Note: the PDK is modified. The flow below ran on IHP SG13G2 with a modified .lib file, in which the cells' delays, pin capacitances and power were randomly rescaled. The results are therefore not those of the original IHP SG13G2. The other PDK files (.lef, .gds, wire RC) are unchanged.

===== src/rtl/key_scan_debounce.sv =====
// 4x4 keypad matrix scanner: samples one column per clock, debounces whole-frame
// key images and queues one registered key-press event per clock, lowest key first.
module key_scan_debounce #(
  parameter int DEBOUNCE_FRAMES = 3
) (
  input  logic       CLK,
  input  logic       RST,
  input  logic [1:0] VAL,
  input  logic       CR,
  input  logic [3:0] ROW,
  output logic [3:0] COL,
  output logic       KEY_VALID,
  output logic [3:0] KEY_CODE,
  output logic       KEY_HELD
);

  localparam int SCW = $clog2(DEBOUNCE_FRAMES + 1);
  localparam logic [SCW-1:0] CntMax = SCW'(DEBOUNCE_FRAMES);

  logic [15:0]    raw_q, raw_d;
  logic [15:0]    lastFrame_q, lastFrame_d;
  logic [15:0]    debounced_q, debounced_d;
  logic [15:0]    pending_q, pending_d;
  logic [SCW-1:0] stableCnt_q, stableCnt_d;
  logic           keyValid_q, keyValid_d;
  logic [3:0]     keyCode_q, keyCode_d;
  logic           keyHeld_q, keyHeld_d;

  logic [15:0] frame;
  logic [15:0] newPress;
  logic [15:0] grant;
  logic [3:0]  grantIdx;

  assign COL = 4'b0001 << VAL;

  always_comb begin
    raw_d       = raw_q;
    lastFrame_d = lastFrame_q;
    stableCnt_d = stableCnt_q;
    debounced_d = debounced_q;
    newPress    = '0;
    grantIdx    = '0;

    raw_d[{VAL, 2'b00} +: 4] = ROW;
    // The last column of a frame arrives live on ROW, so it is spliced in here.
    frame = {ROW, raw_q[11:0]};

    if (CR) begin
      lastFrame_d = frame;
      if (frame == lastFrame_q) begin
        stableCnt_d = (stableCnt_q == CntMax) ? CntMax : stableCnt_q + SCW'(1);
      end else begin
        stableCnt_d = SCW'(1);
      end
      if (stableCnt_d == CntMax) begin
        newPress    = frame & ~debounced_q;
        debounced_d = frame;
      end
    end

    // Isolate the lowest pending key; a fresh press of the same bit re-sets it.
    grant     = pending_q & (~pending_q + 16'd1);
    pending_d = (pending_q & ~grant) | newPress;
    for (int i = 15; i >= 0; i--) begin
      if (pending_q[i]) grantIdx = 4'(i);
    end

    keyValid_d = (pending_q != '0);
    keyCode_d  = (pending_q != '0) ? grantIdx : keyCode_q;
    keyHeld_d  = |debounced_q;
  end

  always_ff @(posedge CLK or posedge RST) begin
    if (RST) begin
      raw_q       <= '0;
      lastFrame_q <= '0;
      debounced_q <= '0;
      pending_q   <= '0;
      stableCnt_q <= '0;
      keyValid_q  <= 1'b0;
      keyCode_q   <= '0;
      keyHeld_q   <= 1'b0;
    end else begin
      raw_q       <= raw_d;
      lastFrame_q <= lastFrame_d;
      debounced_q <= debounced_d;
      pending_q   <= pending_d;
      stableCnt_q <= stableCnt_d;
      keyValid_q  <= keyValid_d;
      keyCode_q   <= keyCode_d;
      keyHeld_q   <= keyHeld_d;
    end
  end

  assign KEY_VALID = keyValid_q;
  assign KEY_CODE  = keyCode_q;
  assign KEY_HELD  = keyHeld_q;

endmodule


===== config.mk =====
export PLATFORM = ihp-sg13g2
export DESIGN_NAME = key_scan_debounce
export DESIGN_NICKNAME = d
export VERILOG_FILES = /design/src/rtl/key_scan_debounce.sv
export SDC_FILE = /design/constraint.sdc
export NUM_CORES = 1
export LEC_CHECK = 0
export ABC_AREA = 0
export BUFFER_PORTS_ARGS = -buffer_cell sg13g2_buf_2
export CAP_MARGIN = 10
export CORE_UTILIZATION = 40
export DETAILED_ROUTE_END_ITERATION = 8
export GPL_ROUTABILITY_DRIVEN = 0
export LIB_FILES = /design/modified/sg13g2_stdcell_typ_1p20V_25C.lib
export PLACE_DENSITY = 0.59
export SYNTH_ARGS = -nofsm -noshare
export SYNTH_HDL_FRONTEND = slang
export SYNTH_SLANG_ARGS = --single-unit

===== constraint.sdc =====
create_clock -name CLK -period 1.6 [get_ports CLK]
set_clock_uncertainty 0.05 [all_clocks]
set_input_delay 0.16 -clock CLK [delete_from_list [all_inputs] [get_ports CLK]]
set_output_delay 0.16 -clock CLK [all_outputs]
set_load 0.01 [all_outputs]

===== ihp-sg13g2_excerpts/config.mk =====
# Some lines of ihp-sg13g2/config.mk
# The design's config.mk overrides what is set with ?=.
export DONT_USE_CELLS += \
sg13g2_lgcp_1 \
sg13g2_sighold \
sg13g2_slgcp_1 \
sg13g2_dfrbp_2
export CORE_MARGIN ?= 17.5
export PLACE_DENSITY ?= 0.65
export MIN_ROUTING_LAYER    ?= Metal2
export MAX_ROUTING_LAYER    ?= Metal5

===== ihp-sg13g2_excerpts/tech.lef =====
# Some lines of ihp-sg13g2/lef/sg13g2_tech.lef
LAYER Metal1
  TYPE ROUTING ;
  DIRECTION HORIZONTAL ;
  PITCH 0.42 ;
  WIDTH 0.16 ;
END Metal1
LAYER Metal2
  TYPE ROUTING ;
  DIRECTION VERTICAL ;
  PITCH 0.48 ;
  WIDTH 0.20 ;
END Metal2
LAYER Metal3
  TYPE ROUTING ;
  DIRECTION HORIZONTAL ;
  PITCH 0.42 ;
  WIDTH 0.20 ;
END Metal3
LAYER Metal4
  TYPE ROUTING ;
  DIRECTION VERTICAL ;
  PITCH 0.48 ;
  WIDTH 0.20 ;
END Metal4
LAYER Metal5
  TYPE ROUTING ;
  DIRECTION HORIZONTAL ;
  PITCH 0.42 ;
  WIDTH 0.20 ;
END Metal5
# Some lines of ihp-sg13g2/lef/sg13g2_stdcell.lef
SITE CoreSite
  CLASS CORE ;
  SIZE 0.48 BY 3.78 ;
END CoreSite

===== ihp-sg13g2_excerpts/setRC.tcl =====
# Some lines of ihp-sg13g2/setRC.tcl
# kohm/um and pF/um, for estimates until the routed wires are extracted.
set_layer_rc -layer Metal2 -resistance 2.53519E-03 -capacitance 1.69121E-04
set_layer_rc -layer Metal3 -resistance 1.54329E-03 -capacitance 1.82832E-04
set_layer_rc -layer Metal4 -resistance 6.31424E-04 -capacitance 1.66454E-04
set_layer_rc -layer Metal5 -resistance 6.84051E-04 -capacitance 8.57431E-05
set_wire_rc -signal -resistance 2.07259E-03 -capacitance 1.73072E-04
set_wire_rc -clock -resistance 2.48603E-03 -capacitance 1.44812E-04

===== ihp-sg13g2_excerpts/modified/cells.lib =====
/* Modified .lib (not the original IHP SG13G2 values) */
/* Excerpt of the modified library that the flow read. Cells: for some kinds of gate, the type with
   the most total area after synthesis of the first run. Some cells of the worst setup path after
   synthesis of the first run are included. Delay tables are given for some arcs of that path, cut
   to the rows and columns near its slews and loads. Where several tables fit an arc's edges, the
   slowest sets its delay; tables that set no delay on this path are left out. The other tables are
   samples, cut to their first index points. Other cells, attributes and tables are omitted. */
/* /design/modified/sg13g2_stdcell_typ_1p20V_25C.lib (modified) */
library (sg13g2_stdcell_typ_1p20V_25C) {
  delay_model : table_lookup;
  capacitive_load_unit (1,pf);
  leakage_power_unit : "1pW";
  time_unit : "1ns";
  voltage_unit : "1V";
  input_threshold_pct_fall : 50;
  input_threshold_pct_rise : 50;
  nom_voltage : 1.2;
  output_threshold_pct_fall : 50;
  output_threshold_pct_rise : 50;
  slew_lower_threshold_pct_fall : 20;
  slew_lower_threshold_pct_rise : 20;
  slew_upper_threshold_pct_fall : 80;
  slew_upper_threshold_pct_rise : 80;
  power_lut_template (POWER_7x7ds1) {
    variable_1 : input_transition_time;
    variable_2 : total_output_net_capacitance;
  }
  lu_table_template (TIMING_DELAY_7x7ds1) {
    variable_1 : input_net_transition;
    variable_2 : total_output_net_capacitance;
  }
  power_lut_template (passive_POWER_7x1ds1) {
    variable_1 : input_transition_time;
  }
  cell (sg13g2_a21oi_1) {
    area : 9.072;
    cell_leakage_power : 84.713;
    pin (Y) {
      direction : "output";
      function : "!((A1*A2)+B1)";
      timing () {
        related_pin : "A1";
        timing_sense : negative_unate;
        timing_type : combinational;
        cell_rise (TIMING_DELAY_7x7ds1) {
          index_1 ("0.0186, 0.0966");
          index_2 ("0.001, 0.0234");
          values ( \
            "0.0314298, 0.119731", \
            "0.048674, 0.141479" \
          );
        }
      }
    }
    pin (A1) {
      direction : "input";
      capacitance : 0.00367698;
      rise_capacitance : 0.00364282;
      fall_capacitance : 0.00371114;
    }
    pin (A2) {
      direction : "input";
      capacitance : 0.00372038;
      rise_capacitance : 0.0037769;
      fall_capacitance : 0.00366386;
    }
    pin (B1) {
      direction : "input";
      capacitance : 0.00351151;
      rise_capacitance : 0.00359754;
      fall_capacitance : 0.0034255;
    }
  }
  cell (sg13g2_and2_1) {
    area : 9.072;
    cell_leakage_power : 107.336;
    pin (X) {
      direction : "output";
      function : "(A*B)";
      timing () {
        related_pin : "A";
        timing_sense : positive_unate;
        timing_type : combinational;
        cell_rise (TIMING_DELAY_7x7ds1) {
          index_1 ("0.0186, 0.0966");
          index_2 ("0.001, 0.0234");
          values ( \
            "0.0364636, 0.0742951", \
            "0.054168, 0.0925348" \
          );
        }
      }
    }
    pin (A) {
      direction : "input";
      capacitance : 0.00333075;
      rise_capacitance : 0.00333312;
      fall_capacitance : 0.00332837;
    }
    pin (B) {
      direction : "input";
      capacitance : 0.00332232;
      rise_capacitance : 0.00339224;
      fall_capacitance : 0.00325239;
    }
  }
  cell (sg13g2_buf_16) {
    area : 45.36;
    cell_leakage_power : 1288.41;
    pin (X) {
      direction : "output";
      function : "A";
      timing () {
        related_pin : "A";
        timing_sense : positive_unate;
        timing_type : combinational;
        cell_fall (TIMING_DELAY_7x7ds1) {
          index_1 ("0.0186, 0.0966, 0.174");
          index_2 ("0.001, 0.3744");
          values ( \
            "0.0517608, 0.106239", \
            "0.0821287, 0.137668", \
            "0.102292, 0.159506" \
          );
        }
      }
    }
    pin (A) {
      direction : "input";
      capacitance : 0.0189254;
      rise_capacitance : 0.0192427;
      fall_capacitance : 0.018608;
    }
  }
  cell (sg13g2_dfrbpq_1) {
    area : 48.9888;
    cell_leakage_power : 490.095;
    pin (Q) {
      direction : "output";
      function : "IQ";
      timing () {
        related_pin : "CLK";
        timing_sense : non_unate;
        timing_type : rising_edge;
        cell_fall (TIMING_DELAY_7x7ds1) {
          index_1 ("0.0186, 0.0966");
          index_2 ("0.001, 0.0234, 0.039");
          values ( \
            "0.118799, 0.161021, 0.187673", \
            "0.147758, 0.190077, 0.216834" \
          );
        }
      }
    }
    pin (CLK) {
      direction : "input";
      capacitance : 0.00271429;
      rise_capacitance : 0.00290996;
      fall_capacitance : 0.002486;
      internal_power () {
        rise_power (passive_POWER_7x1ds1) {
          index_1 ("0.0186, 0.0966, 0.174");
          values ( \
            "0.00905838, 0.00874161, 0.00876326" \
          );
        }
      }
    }
    pin (D) {
      direction : "input";
      capacitance : 0.00139123;
      rise_capacitance : 0.00138134;
      fall_capacitance : 0.00140113;
    }
    pin (RESET_B) {
      direction : "input";
      capacitance : 0.00498493;
      rise_capacitance : 0.00499466;
      fall_capacitance : 0.00497681;
    }
    ff (IQ,IQN) {
      clear : "RESET_B'";
      clocked_on : "CLK";
      next_state : "D";
    }
  }
  cell (sg13g2_inv_1) {
    area : 5.4432;
    cell_leakage_power : 56.0728;
    pin (Y) {
      direction : "output";
      function : "!(A)";
      timing () {
        related_pin : "A";
        timing_sense : negative_unate;
        timing_type : combinational;
        cell_rise (TIMING_DELAY_7x7ds1) {
          index_1 ("0.0186, 0.0966, 0.174");
          index_2 ("0.001, 0.0234, 0.039");
          values ( \
            "0.0156292, 0.0645216, 0.0973841", \
            "0.0302734, 0.096808, 0.13098", \
            "0.0375891, 0.122383, 0.16054" \
          );
        }
      }
    }
    pin (A) {
      direction : "input";
      capacitance : 0.00381371;
      rise_capacitance : 0.00388254;
      fall_capacitance : 0.00374489;
    }
  }
  cell (sg13g2_mux2_1) {
    area : 18.144;
    cell_leakage_power : 184.754;
    pin (X) {
      direction : "output";
      function : "(!S*A0)+(S*A1)";
      timing () {
        related_pin : "S";
        timing_sense : negative_unate;
        timing_type : combinational;
        when : "(A0 * !A1)";
        cell_rise (TIMING_DELAY_7x7ds1) {
          index_1 ("0.0186, 0.0966");
          index_2 ("0.001, 0.0234");
          values ( \
            "0.0762709, 0.121971", \
            "0.0982496, 0.144018" \
          );
        }
      }
      internal_power () {
        related_pin : "S";
        rise_power (POWER_7x7ds1) {
          index_1 ("0.0186, 0.0966");
          index_2 ("0.001, 0.0234, 0.039");
          values ( \
            "0.00662604, 0.00690388, 0.00692396", \
            "0.00655936, 0.00682311, 0.00686574" \
          );
        }
      }
    }
    pin (A0) {
      direction : "input";
      capacitance : 0.00261372;
      rise_capacitance : 0.00265363;
      fall_capacitance : 0.0025738;
    }
    pin (A1) {
      direction : "input";
      capacitance : 0.00271153;
      rise_capacitance : 0.00275129;
      fall_capacitance : 0.00267178;
    }
    pin (S) {
      direction : "input";
      capacitance : 0.00474729;
      rise_capacitance : 0.00479079;
      fall_capacitance : 0.00470379;
    }
  }
  cell (sg13g2_nand2b_1) {
    area : 9.072;
    cell_leakage_power : 104.181;
    pin (Y) {
      direction : "output";
      function : "!(!A_N*B)";
    }
    pin (A_N) {
      direction : "input";
      capacitance : 0.00242155;
      rise_capacitance : 0.00245387;
      fall_capacitance : 0.00238924;
    }
    pin (B) {
      direction : "input";
      capacitance : 0.0032674;
      rise_capacitance : 0.00339521;
      fall_capacitance : 0.0031396;
    }
  }
  cell (sg13g2_nand4_1) {
    area : 10.8864;
    pin (Y) {
      direction : "output";
      function : "!(A*B*C*D)";
      timing () {
        related_pin : "D";
        timing_sense : negative_unate;
        timing_type : combinational;
        cell_fall (TIMING_DELAY_7x7ds1) {
          index_1 ("0.0186, 0.0966, 0.174");
          index_2 ("0.001, 0.0234");
          values ( \
            "0.0597285, 0.187841", \
            "0.0783317, 0.208789", \
            "0.09108, 0.225674" \
          );
        }
      }
    }
    pin (A) {
      direction : "input";
      capacitance : 0.00310071;
      rise_capacitance : 0.00313467;
      fall_capacitance : 0.00306675;
    }
    pin (B) {
      direction : "input";
      capacitance : 0.00325117;
      rise_capacitance : 0.00335554;
      fall_capacitance : 0.00314679;
    }
    pin (C) {
      direction : "input";
      capacitance : 0.0032714;
      rise_capacitance : 0.00338949;
      fall_capacitance : 0.0031533;
    }
    pin (D) {
      direction : "input";
      capacitance : 0.00323929;
      rise_capacitance : 0.00337097;
      fall_capacitance : 0.00310761;
    }
  }
  cell (sg13g2_nor4_1) {
    area : 10.8864;
    cell_leakage_power : 99.7618;
    pin (Y) {
      direction : "output";
      function : "!(A+B+C+D)";
      timing () {
        related_pin : "A";
        timing_sense : negative_unate;
        timing_type : combinational;
        cell_rise (TIMING_DELAY_7x7ds1) {
          index_1 ("0.0186, 0.0966");
          index_2 ("0.001, 0.0234");
          values ( \
            "0.107759, 0.35582", \
            "0.13128, 0.380066" \
          );
        }
      }
    }
    pin (A) {
      direction : "input";
      capacitance : 0.00289715;
      rise_capacitance : 0.00286383;
      fall_capacitance : 0.00293046;
    }
    pin (B) {
      direction : "input";
      capacitance : 0.00291291;
      rise_capacitance : 0.00290405;
      fall_capacitance : 0.00292176;
    }
    pin (C) {
      direction : "input";
      capacitance : 0.00288316;
      rise_capacitance : 0.00289658;
      fall_capacitance : 0.00286973;
    }
    pin (D) {
      direction : "input";
      capacitance : 0.00274761;
      rise_capacitance : 0.00283673;
      fall_capacitance : 0.00265851;
    }
  }
  cell (sg13g2_o21ai_1) {
    area : 9.072;
    cell_leakage_power : 72.1848;
    pin (Y) {
      direction : "output";
      function : "!((A1+A2)*B1)";
      timing () {
        related_pin : "A1";
        timing_sense : negative_unate;
        timing_type : combinational;
        cell_rise (TIMING_DELAY_7x7ds1) {
          index_1 ("0.0186, 0.0966");
          index_2 ("0.001, 0.0234, 0.039");
          values ( \
            "0.0487943, 0.163248, 0.241618", \
            "0.0696043, 0.186903, 0.265481" \
          );
        }
      }
      internal_power () {
        related_pin : "B1";
        rise_power (POWER_7x7ds1) {
          index_1 ("0.0186, 0.0966");
          index_2 ("0.001, 0.0234");
          values ( \
            "0.00110473, 0.00143974", \
            "0.00100468, 0.00128577" \
          );
        }
      }
    }
    pin (A1) {
      direction : "input";
      capacitance : 0.00397843;
      rise_capacitance : 0.00408773;
      fall_capacitance : 0.00386913;
    }
    pin (A2) {
      direction : "input";
      capacitance : 0.00394191;
      rise_capacitance : 0.0041625;
      fall_capacitance : 0.00372132;
    }
    pin (B1) {
      direction : "input";
      capacitance : 0.00378736;
      rise_capacitance : 0.00389355;
      fall_capacitance : 0.00368118;
    }
  }
  cell (sg13g2_or2_1) {
    area : 9.072;
    cell_leakage_power : 56.2985;
    pin (X) {
      direction : "output";
      function : "(A+B)";
      timing () {
        related_pin : "A";
        timing_sense : positive_unate;
        timing_type : combinational;
        cell_fall (TIMING_DELAY_7x7ds1) {
          index_1 ("0.0966, 0.174, 0.3294");
          index_2 ("0.001, 0.0234, 0.039");
          values ( \
            "0.0720319, 0.110659, 0.131935", \
            "0.084131, 0.123751, 0.14519", \
            "0.101678, 0.143314, 0.165074" \
          );
        }
      }
    }
    pin (A) {
      direction : "input";
      capacitance : 0.00288844;
      rise_capacitance : 0.00287738;
      fall_capacitance : 0.00289948;
    }
    pin (B) {
      direction : "input";
      capacitance : 0.00268763;
      rise_capacitance : 0.00274828;
      fall_capacitance : 0.00262697;
    }
  }
  cell (sg13g2_xor2_1) {
    area : 14.5152;
    cell_leakage_power : 153.398;
    pin (X) {
      direction : "output";
      function : "(A^B)";
      timing () {
        related_pin : "A";
        timing_sense : positive_unate;
        timing_type : combinational;
        when : "!B";
        cell_fall (TIMING_DELAY_7x7ds1) {
          index_1 ("0.0186, 0.0966");
          index_2 ("0.001, 0.0234");
          values ( \
            "0.0525941, 0.089514", \
            "0.0699492, 0.107477" \
          );
        }
      }
    }
    pin (A) {
      direction : "input";
      capacitance : 0.00683687;
      rise_capacitance : 0.00691824;
      fall_capacitance : 0.00675549;
    }
    pin (B) {
      direction : "input";
      capacitance : 0.00611138;
      rise_capacitance : 0.00620796;
      fall_capacitance : 0.0060148;
    }
  }
}

(results with the modified .lib)
The excerpt's cells in the synthesized netlist of the first run

Cells by type:

| cell                          | count | total area (sq um) |
|---|---|---|
| dfrbpq_1                      | 68    | 3,331.2 |
| mux2_1                        | 39    | 707.6 |
| o21ai_1                       | 29    | 263.1 |
| xor2_1                        | 16    | 232.2 |
| nand2b_1                      | 19    | 172.4 |
| nor4_1                        | 11    | 119.8 |
| buf_16                        | 2     | 90.7 |
| or2_1                         | 9     | 81.6 |
| a21oi_1                       | 7     | 63.5 |
| inv_1                         | 11    | 59.9 |
| nand4_1                       | 2     | 21.8 |
| and2_1                        | 1     | 9.1 |
| types not in the excerpt (12) | 42    | 419.1 |
| all cells                     | 256   | 5,571.9 |

Worst setup path after synthesis of the first run, arc by arc

Ideal clock, no wire load.

Path type: reg-to-reg
Launch clock arrival: 0.0000 ns

Arc by arc:

| cell     | pins     | edge in and out | input slew (ns) | load capacitance (pF) | arc delay (ns) | output arrival (ns) |
|---|---|---|---|---|---|---|
| dfrbpq_1 | CLK -> Q | rise -> fall    | 0.0000          | 0.0182                | 0.1443         | 0.1443 |
| xor2_1   | A -> X   | fall -> fall    | 0.0491          | 0.0029                | 0.0626         | 0.2069 |
| nor4_1   | A -> Y   | fall -> rise    | 0.0260          | 0.0034                | 0.1362         | 0.3431 |
| nand4_1  | D -> Y   | rise -> fall    | 0.1114          | 0.0124                | 0.1477         | 0.4908 |
| or2_1    | A -> X   | fall -> fall    | 0.1277          | 0.0094                | 0.0914         | 0.5823 |
| buf_8    | A -> X   | fall -> fall    | 0.0281          | 0.0513                | 0.0699         | 0.6522 |
| buf_16   | A -> X   | fall -> fall    | 0.0285          | 0.0470                | 0.0624         | 0.7146 |
| mux2_1   | S -> X   | fall -> rise    | 0.0205          | 0.0014                | 0.0776         | 0.7922 |

Arrival time: 0.7922 ns
Data required time: 1.4616 ns
Slack: 0.6694 ns

(results with the modified .lib)
==> results.txt, run 1 <==
worst slew slack as a fraction of its limit: 85.17%
final setup violating endpoints: 0
maximum fanout count along the critical path: 7
slowest stage cell on the critical path: sg13g2_dlygate4sd3_1
Synth cell types: 24
clock tree buffer depth: 2
Layout fillers: 763
startpoint type of the worst setup path: primary input
relative area change from synthesis to final layout: 11.98%
total iterations of the first detailed-routing run: 4
number of buffers inserted by port buffering: 18
cells along the critical path: dlygate4sd3_1 -> buf_2 -> xor2_1 -> nor4_1 -> nand4_1 -> or2_1 -> buf_1 -> mux2_1
number of rows created at floorplan: 30
highest clock rate: 802.7 MHz
number of antenna violations at the first check in global routing: 0
number of well taps: 0
fin worst setup slack: 354.2 ps
net switching power of the design: 0.6614 mW
longest individual stage delay on the worst path: 290 ps
startpoint-to-endpoint class of the critical path: in -> reg
number of vias after detailed routing: 2002
share of the core filled with cells: 46.79%
Resized cells post-CTS: 0
Worst Path Required: 1740 ps
DR WL Metal3: 3.991 mm
via count of the first global-routing pass: 2185
switching power as a share of total power: 20.10%
die area: 0.02342 mm^2
cell count after synthesis: 256
Final HPWL DP: 6.186 mm
worst slack, placed: 384.0 ps
Post-Route Setup TNS: 0 ps
TritonCTS clock tree: built
Seq pwr share: 62.3%
Seq/Total Area, Yosys: 59.79%
Avg WL per Cell: 26.61 um
relative contribution of combinational cells to total power: 5.7%
remaining routing DRC violations: 0
internal power: 2.629 mW
count of yosys warnings during synthesis: 1
outcome: finished with violations
Metal2 wire length: 4.301 mm
total cell area at the placement stage: 0.005706 mm^2
Antenna Violating Nets Remaining: 0
final instance area: 0.006240 mm^2
mean instance size in the synthesized netlist: 21.77 um^2
endpoint arrival time on the critical path: 1380 ps
Power Density: 527.5 mW/mm^2
placed cells: 285
initial DRC count: 64
number of synthesized register bits: 68
number of antenna diodes: 0
number of max-fanout violations in the final report: 1
clock input transition at the sequential cells of the worst setup and hold paths: 30 ps
xor and xnor fraction of the mapped netlist area: 4.168%
num ports: 19
RSZ-0062 raised after global routing: no
synthesized area: 0.005572 mm^2
Leak: 397.4 nW
remaining global-route overflow: 0
final hold vios: 0
width of the chip: 153.0 um
clock latency reported for the late side of the worst-skew pair: 280 ps
WL final: 8.408 mm
total nets after synthesis: 265
share of the clock period used by the worst path after layout: 77.86%
overall fraction of global-route tracks in use: 5.436%
CTS root buf: sg13g2_buf_4
clock network power share: 32.0%
fraction of layout cells with a size suffix above 1: 16.46%
wire length of the first global-routing pass: 13.90 mm
total of max-cap violations: 0
min Tclk post-route: 1246 ps
detail-routed via count per cell: 6.335
Core Footprint: 0.01334 mm^2
total number of clock tree sinks: 68
violations in the final reports: fanout limit
number of cells in the finished layout apart from fillers: 316
number of nets in the layout: 315
multiplexer area fraction after synthesis: 13.42%
number of max-slew violations in the final report: 0
height of the chip: 153.0 um
combinational family with the most area after synthesis: multiplexers
Tightest Pin Transition: 371.8 ps
length of routed Metal4 wiring: 109 um
path category of the worst min-delay check: in -> reg
Compound-Gate Fraction of Synth Area: 6.707%
buffer count from post-CTS setup fixing: 0
largest net degree at the start of global routing: 17
most common library cell in the layout ignoring fill and taps: sg13g2_dfrbpq_1
highest-count cells in the layout ignoring fill and taps: sg13g2_dfrbpq_1, sg13g2_mux2_1, sg13g2_buf_2
Critical Path Sink Type: flop
synthesized-area fraction occupied by and/or/nand/nor cells: 12.11%
H-tree depth reported by CTS: 4
total CTS buffers: 17
peak supply drop: 0.003687 V
starting utilization of the core area: 41.78%
-- stage by stage --
step	power [mW]	hold WS [ps]
3_5_place_dp	2.251	156.6
2_1_floorplan	2.178	146.5
4_1_cts	3.314	2.005
5_1_grt	3.435	2.578
3_3_place_gp	2.249	152.8
6_report	3.291	7.232
-- area by class of cell --
cell class	count	area [um^2]	share of cell area [%]
inverters	11	59.88	0.9596
clock buffers	29	500.8	8.026
multi-input cells	171	2029	32.51
repair buffers	37	319.3	5.118
flip-flops and latches	68	3331	53.39
-- cells in the mapped netlist --
library cell	n	area, um^2
sg13g2_dfrbpq_1	68	3331
sg13g2_mux2_1	39	707.6
sg13g2_o21ai_1	29	263.1
sg13g2_nand2b_1	19	172.4
sg13g2_nand2_1	17	123.4
sg13g2_xor2_1	16	232.2
sg13g2_inv_1	11	59.88
sg13g2_nor4_1	11	119.8
sg13g2_nor2_1	9	65.32
sg13g2_or2_1	9	81.65
sg13g2_a21oi_1	7	63.50
sg13g2_a21o_1	2	25.40
sg13g2_a22oi_1	2	21.70
sg13g2_buf_1	2	14.52
sg13g2_buf_16	2	90.72
sg13g2_buf_8	2	47.17
sg13g2_mux2_2	2	39.92
sg13g2_nand4_1	2	21.77
sg13g2_nor3_2	2	32.66
sg13g2_and2_1	1	9.072
sg13g2_nand3_1	1	9.072
sg13g2_nor2b_1	1	9.072
sg13g2_nor3_1	1	9.072
sg13g2_nor4_2	1	21.77
-- power by group through the flow --
stage / sequential (mW) / combinational (mW) / clock, mW
6_report: 2.05 / 0.186 / 1.05
5_1_grt: 2.06 / 0.215 / 1.16
3_3_place_gp: 2.07 / 0.184 / 0
4_1_cts: 2.05 / 0.187 / 1.07
3_5_place_dp: 2.07 / 0.185 / 0
2_1_floorplan: 2.04 / 0.136 / 0
-- kinds of logic (layout without fill, tap and decap cells) --
family	after synthesis	in the layout
XOR/XNOR	16	16
multiplexers	41	41
buffers and inverters	17	77
AND/OR/NAND/NOR	74	74
flip-flops	68	68
AO/OA/AOI/OAI	40	40
-- per-layer routing --
metal   part of all wire [%]  vias to the layer above  global-route usage (%)
Metal1                     -                     1051                       -
Metal2                    51                      925                   13.19
Metal3                    47                       24                   9.028
Metal4                   1.3                        2                       0
Metal5                 0.071                        -                       0
-- worst max-delay path, delay by kind of cell --
family	cells	cell delay (ps)
and+or+nand+nor	3	530
muxes	1	110
buffers and inverters	3	520
xor gates and xnor gates	1	60
-- state kept, by name, indices dropped and copies added, names as in the netlist --
name and flops:
stableCnt_q 2, KEY_VALID 1, KEY_HELD 1, raw_q 12, KEY_CODE 4, lastFrame_q 16
pending_q 16, debounced_q 16
-- what timing repair did --
item                                    in CTS  in global routing
endpoints found under the setup margin       0                  0
endpoints found under the hold margin        0                  2
hold buffers                                 0                  2
-- worst paths after layout --
path / startpoint / endpoint / slack [ps] / cells after the start
max in group asynchronous: RST / debounced_q[9]$_DFFE_PP0P_ / 990 / 4
min: CR / stableCnt_q[1]$_DFFE_PP0P_ / 7 / 2
min in group asynchronous: RST / pending_q[0]$_DFF_PP0_ / 100 / 2
max reg2reg: raw_q[4]$_DFFE_PP0P_ / debounced_q[0]$_DFFE_PP0P_ / 420 / 6
min reg2reg: KEY_CODE[1]$_DFFE_PP0P_ / KEY_CODE[1]$_DFFE_PP0P_ / 160 / 2
max: ROW[0] / debounced_q[0]$_DFFE_PP0P_ / 350 / 8
Power figures use the tool's default switching activity.
==> inputs of run 2 (changes only) <==
==> constraint.sdc (replaced) <==
create_clock -name CLK -period 1.3 [get_ports CLK]
set_clock_uncertainty 0.05 [all_clocks]
set_input_delay 0.13 -clock CLK [delete_from_list [all_inputs] [get_ports CLK]]
set_output_delay 0.13 -clock CLK [all_outputs]
set_load 0.01 [all_outputs]
(results with the modified .lib)
==> results.txt, run 2 (synthesis results as in run 1) <==
outcome: finished with violations
violations in the final reports: fanout limit
clock tree buffer depth: 2
total CTS buffers: 17
Power Density: 644.7 mW/mm^2
largest net degree at the start of global routing: 17
Metal3 Use GR: 8.894%
fraction of layout cells with a size suffix above 1: 16.61%
number of antenna violations at the first check in global routing: 0
most common library cell in the layout ignoring fill and taps: sg13g2_dfrbpq_1
die area: 0.02342 mm^2
width of the chip: 153.0 um
Worst Path Required: 1430 ps
share of the clock period used by the worst path after layout: 90.69%
startpoint type of the worst setup path: primary input
clock latency reported for the late side of the worst-skew pair: 280 ps
total number of clock tree sinks: 68
overall fraction of global-route tracks in use: 5.335%
PnR Total Power: 4.038 mW
remaining global-route overflow: 0
number of nets in the layout: 318
remaining routing DRC violations: 0
biggest registers after layout: debounced_q: 16 flops, lastFrame_q: 16 flops, pending_q: 16 flops
buffer count from post-CTS setup fixing: 0
Antenna Violating Nets Remaining: 0
Multi-input gate area: 0.002029 mm^2
Leak: 393.2 nW
cts hold-fix bufs: 2
Fin Hold WS: 14.45 ps
number of cells traversed by the worst register-to-register path: 6
final hold vios: 0
longest individual stage delay on the worst path: 290 ps
Core Footprint: 0.01334 mm^2
clock input transition at the sequential cells of the worst setup and hold paths: 30 ps
number of max-slew violations in the final report: 0
Critical Path Sink Type: flop
min Tclk post-route: 1179 ps
total of max-cap violations: 0
number of buffers inserted by port buffering: 18
wire length of the first global-routing pass: 13.75 mm
via count of the first global-routing pass: 2108
initial DRC count: 116
maximum fanout count along the critical path: 7
startpoint of the most critical register-to-register path: raw_q[5]$_DFFE_PP0P_
share of the core filled with cells: 46.97%
startpoint-to-endpoint class of the critical path: in -> reg
starting utilization of the core area: 41.78%
total cell area at the placement stage: 0.005730 mm^2
peak supply drop: 0.003612 V
cells along the critical path: dlygate4sd3_1 -> buf_2 -> xor2_1 -> nor4_1 -> nand4_1 -> or2_1 -> buf_1 -> mux2_1
WHS Path Cells: 4
source of the worst hold timing path: CR
Avg WL per Cell: 26.02 um
Final HPWL DP: 6.184 mm
number of antenna diodes: 0
number of cells in the finished layout apart from fillers: 319
Metal2 track utilization from global routing: 12.90%
TritonCTS clock tree: built
endpoint arrival time on the critical path: 1310 ps
Resized cells post-CTS: 0
H-tree depth reported by CTS: 4
height of the chip: 153.0 um
path category of the worst min-delay check: in -> reg
WL final: 8.300 mm
Tightest Pin Transition: 318.9 ps
area used by sequential logic in the layout: 0.003331 mm^2
terminus of the critical flop-to-flop path: debounced_q[2]$_DFFE_PP0P_
CTS root buf: sg13g2_buf_4
placed cells: 288
slowest stage cell on the critical path: sg13g2_dlygate4sd3_1
highest clock rate: 848.2 MHz
final instance area: 0.006263 mm^2
end point of the most critical hold path: pending_q[12]$_DFF_PP0_
highest-count cells in the layout ignoring fill and taps: sg13g2_dfrbpq_1, sg13g2_mux2_1, sg13g2_buf_2
RSZ-0062 raised after global routing: no
num ports: 19
Layout fillers: 777
number of max-fanout violations in the final report: 1
number of rows created at floorplan: 30
detail-routed via count per cell: 6.119
total iterations of the first detailed-routing run: 4
Post-Route Setup TNS: 0 ps
Worst R2R Setup Slack: 150 ps
number of well taps: 0
final setup violating endpoints: 0
relative area change from synthesis to final layout: 12.41%
routing layer with the top usage in global route: Metal2
worst slew slack as a fraction of its limit: 87.28%
fin worst setup slack: 121.0 ps
GR Metal4 Demand/Resource: 0%
worst slack, placed: 150.1 ps
number of vias after detailed routing: 1952
==> run 2: routing by layer <==
metal / part of all wire (%) / up-vias / routed length [um]
Metal1: - / 1060 / -
Metal4: 1.4 / 0 / 118
Metal3: 47 / 18 / 3889
Metal2: 52 / 874 / 4292
Metal5: 0 / - / 0
==> run 2: worst max-delay path: cells and delay by family <==
family / cells / cell delay (ps)
and+or+nand+nor: 3 / 470
muxes: 1 / 110
buffers and inverters: 3 / 530
xor gates and xnor gates: 1 / 70
==> run 2: worst max-delay path by stage <==
stage               startpoint                         end  slack [ps]  depth (start not counted)
global route            ROW[3]  debounced_q[2]$_DFFE_PP0P_          40                          8
CTS                     ROW[2]  debounced_q[2]$_DFFE_PP0P_         120                          8
floorplan                  RST     KEY_CODE[0]$_DFFE_PP0P_         110                          1
finish                  ROW[3]  debounced_q[2]$_DFFE_PP0P_         120                          8
detailed placement      ROW[2]  debounced_q[8]$_DFFE_PP0P_         150                          7
global placement        ROW[3]  debounced_q[1]$_DFFE_PP0P_         160                          7
==> run 2: final cells by class <==
type / instances / area share (%)
multi-input cells: 171 / 32.39
repair buffers: 40 / 5.475
flip-flops and latches: 68 / 53.19
clock buffers: 29 / 7.995
inverters: 11 / 0.9560
==> run 2: where the power goes <==
part	total (mW)	internal [mW]	switching, mW
clock network	1.28	0.691	0.588
registers	2.52	2.43	0.0903
logic	0.235	0.113	0.122
total	4.04	3.24	0.801
==> inputs of run 3 (changes only) <==
--- a/config.mk
+++ b/config.mk
@@ -13,6 +13,7 @@
 export GPL_ROUTABILITY_DRIVEN = 0
 export LIB_FILES = /design/modified/sg13g2_stdcell_typ_1p20V_25C.lib
 export PLACE_DENSITY = 0.59
+export RECOVER_POWER = 100
 export SYNTH_ARGS = -nofsm -noshare
 export SYNTH_HDL_FRONTEND = slang
 export SYNTH_SLANG_ARGS = --single-unit
(results with the modified .lib)
==> results.txt, run 3 (synthesis results as in run 1) <==
outcome: finished with violations
Leak: 393.3 nW
launch point of the critical path: ROW[3]
remaining global-route overflow: 0
violations in the final reports: fanout limit
initial DRC count: 88
path category of the worst min-delay check: in -> reg
largest net degree at the start of global routing: 17
TritonCTS clock tree: built
endpoint arrival time on the critical path: 1310 ps
final setup violating endpoints: 0
number of vias after detailed routing: 1965
peak supply drop: 0.003611 V
Antenna Violating Nets Remaining: 0
RSZ-0062 raised after global routing: no
final instance area: 0.006220 mm^2
startpoint type of the worst setup path: primary input
final hold vios: 0
number of max-fanout violations in the final report: 1
WL final: 8.294 mm
Multi-input gate area: 0.002010 mm^2
startpoint-to-endpoint class of the critical path: in -> reg
total cell area at the placement stage: 0.005730 mm^2
worst slew slack as a fraction of its limit: 87.00%
CTS root buf: sg13g2_buf_4
share of the clock period used by the worst path after layout: 90.52%
detail-routed via count per cell: 6.160
number of rows created at floorplan: 30
Power Density: 648.9 mW/mm^2
Avg WL per Cell: 26.00 um
remaining routing DRC violations: 0
Tightest Pin Transition: 325.9 ps
height of the chip: 153.0 um
area used by sequential logic in the layout: 0.003331 mm^2
Critical Path Sink Type: flop
via count of the first global-routing pass: 2108
clock latency reported for the late side of the worst-skew pair: 280 ps
Core Footprint: 0.01334 mm^2
buffer count from post-CTS setup fixing: 0
highest-count cells in the layout ignoring fill and taps: sg13g2_dfrbpq_1, sg13g2_mux2_1, sg13g2_buf_1
number of antenna violations at the first check in global routing: 0
biggest registers after layout: debounced_q: 16 flops, lastFrame_q: 16 flops, pending_q: 16 flops
Post-Route Setup TNS: 0 ps
total iterations of the first detailed-routing run: 4
most common library cell in the layout ignoring fill and taps: sg13g2_dfrbpq_1
relative area change from synthesis to final layout: 11.62%
maximum fanout count along the critical path: 8
startpoint of the most critical register-to-register path: raw_q[5]$_DFFE_PP0P_
overall fraction of global-route tracks in use: 5.335%
Worst Path Required: 1440 ps
highest clock rate: 849.8 MHz
PnR Total Power: 4.036 mW
clock input transition at the sequential cells of the worst setup and hold paths: 30 ps
num ports: 19
Layout fillers: 785
total of max-cap violations: 0
starting utilization of the core area: 41.78%
number of max-slew violations in the final report: 0
fraction of layout cells with a size suffix above 1: 11.60%
number of antenna diodes: 0
H-tree depth reported by CTS: 4
Final HPWL DP: 6.184 mm
total number of clock tree sinks: 68
width of the chip: 153.0 um
die area: 0.02342 mm^2
total CTS buffers: 17
min Tclk post-route: 1177 ps
number of buffers inserted by port buffering: 18
wire length of the first global-routing pass: 13.75 mm
number of nets in the layout: 318
source of the worst hold timing path: CR
clock tree buffer depth: 2
number of well taps: 0
run 3: cell types whose count changed in the layout (fill, tap and decap cells not counted):
cell,delta
sg13g2_nor4_1,+1
sg13g2_buf_2,-14
sg13g2_nor3_1,+1
sg13g2_nor4_2,-1
sg13g2_buf_1,+14
sg13g2_nor3_2,-1
run 3: metal layers:
metal	GRT usage [%]	wire [um]
Metal2	12.90	4289
Metal3	8.894	3873
Metal4	0	120
Metal5	0	10
run 3: timing repair:
| action | 4_1_cts | 5_1_grt |
|---|---|---|
| hold buffers | 2 | 0 |
| hold endpoints to repair | 11 | 0 |
| gates resized for setup | 0 | 0 |
run 3: per-stage QoR:
step	hold slack (ps)	setup WS (ps)	util, %	instances
2_1_floorplan	146.5	114.0	-	256
3_3_place_gp	154.0	159.2	42.97	288
3_5_place_dp	156.9	150.1	42.97	288
4_1_cts	9.232	119.4	46.97	319
5_1_grt	22.37	43.60	46.64	319
6_report	18.96	123.2	46.64	319
run 3: critical path: stages:
cell	delay, ps
sg13g2_dlygate4sd3_1	290
sg13g2_buf_2	100
sg13g2_xor2_1	70
sg13g2_nor4_1	160
sg13g2_nand4_1	180
sg13g2_or2_1	130
sg13g2_buf_1	130
sg13g2_mux2_1	110
run 3: cell type report:
cell class              instances  area share, %
clock buffers                  29          8.051
inverters                      11         0.9627
multi-input cells             171          32.32
flip-flops and latches         68          53.56
repair buffers                 40          5.105
run 3: final timing paths:
path                            slack (ps)                         end  cells past startpoint
worst min register to register         160     KEY_CODE[1]$_DFFE_PP0P_                      2
worst min-delay path                    20     pending_q[12]$_DFF_PP0_                      4
worst max register to register         160  debounced_q[8]$_DFFE_PP0P_                      6
worst max-delay path                   120  debounced_q[8]$_DFFE_PP0P_                      8
max in group asynchronous              730  stableCnt_q[1]$_DFFE_PP0P_                      4
min in group asynchronous               40      pending_q[1]$_DFF_PP0_                      2
run 3: power breakdown:
part	internal (mW)	switching, mW	total, mW
clock network	0.691	0.589	1.28
logic	0.111	0.121	0.233
registers	2.43	0.0899	2.52
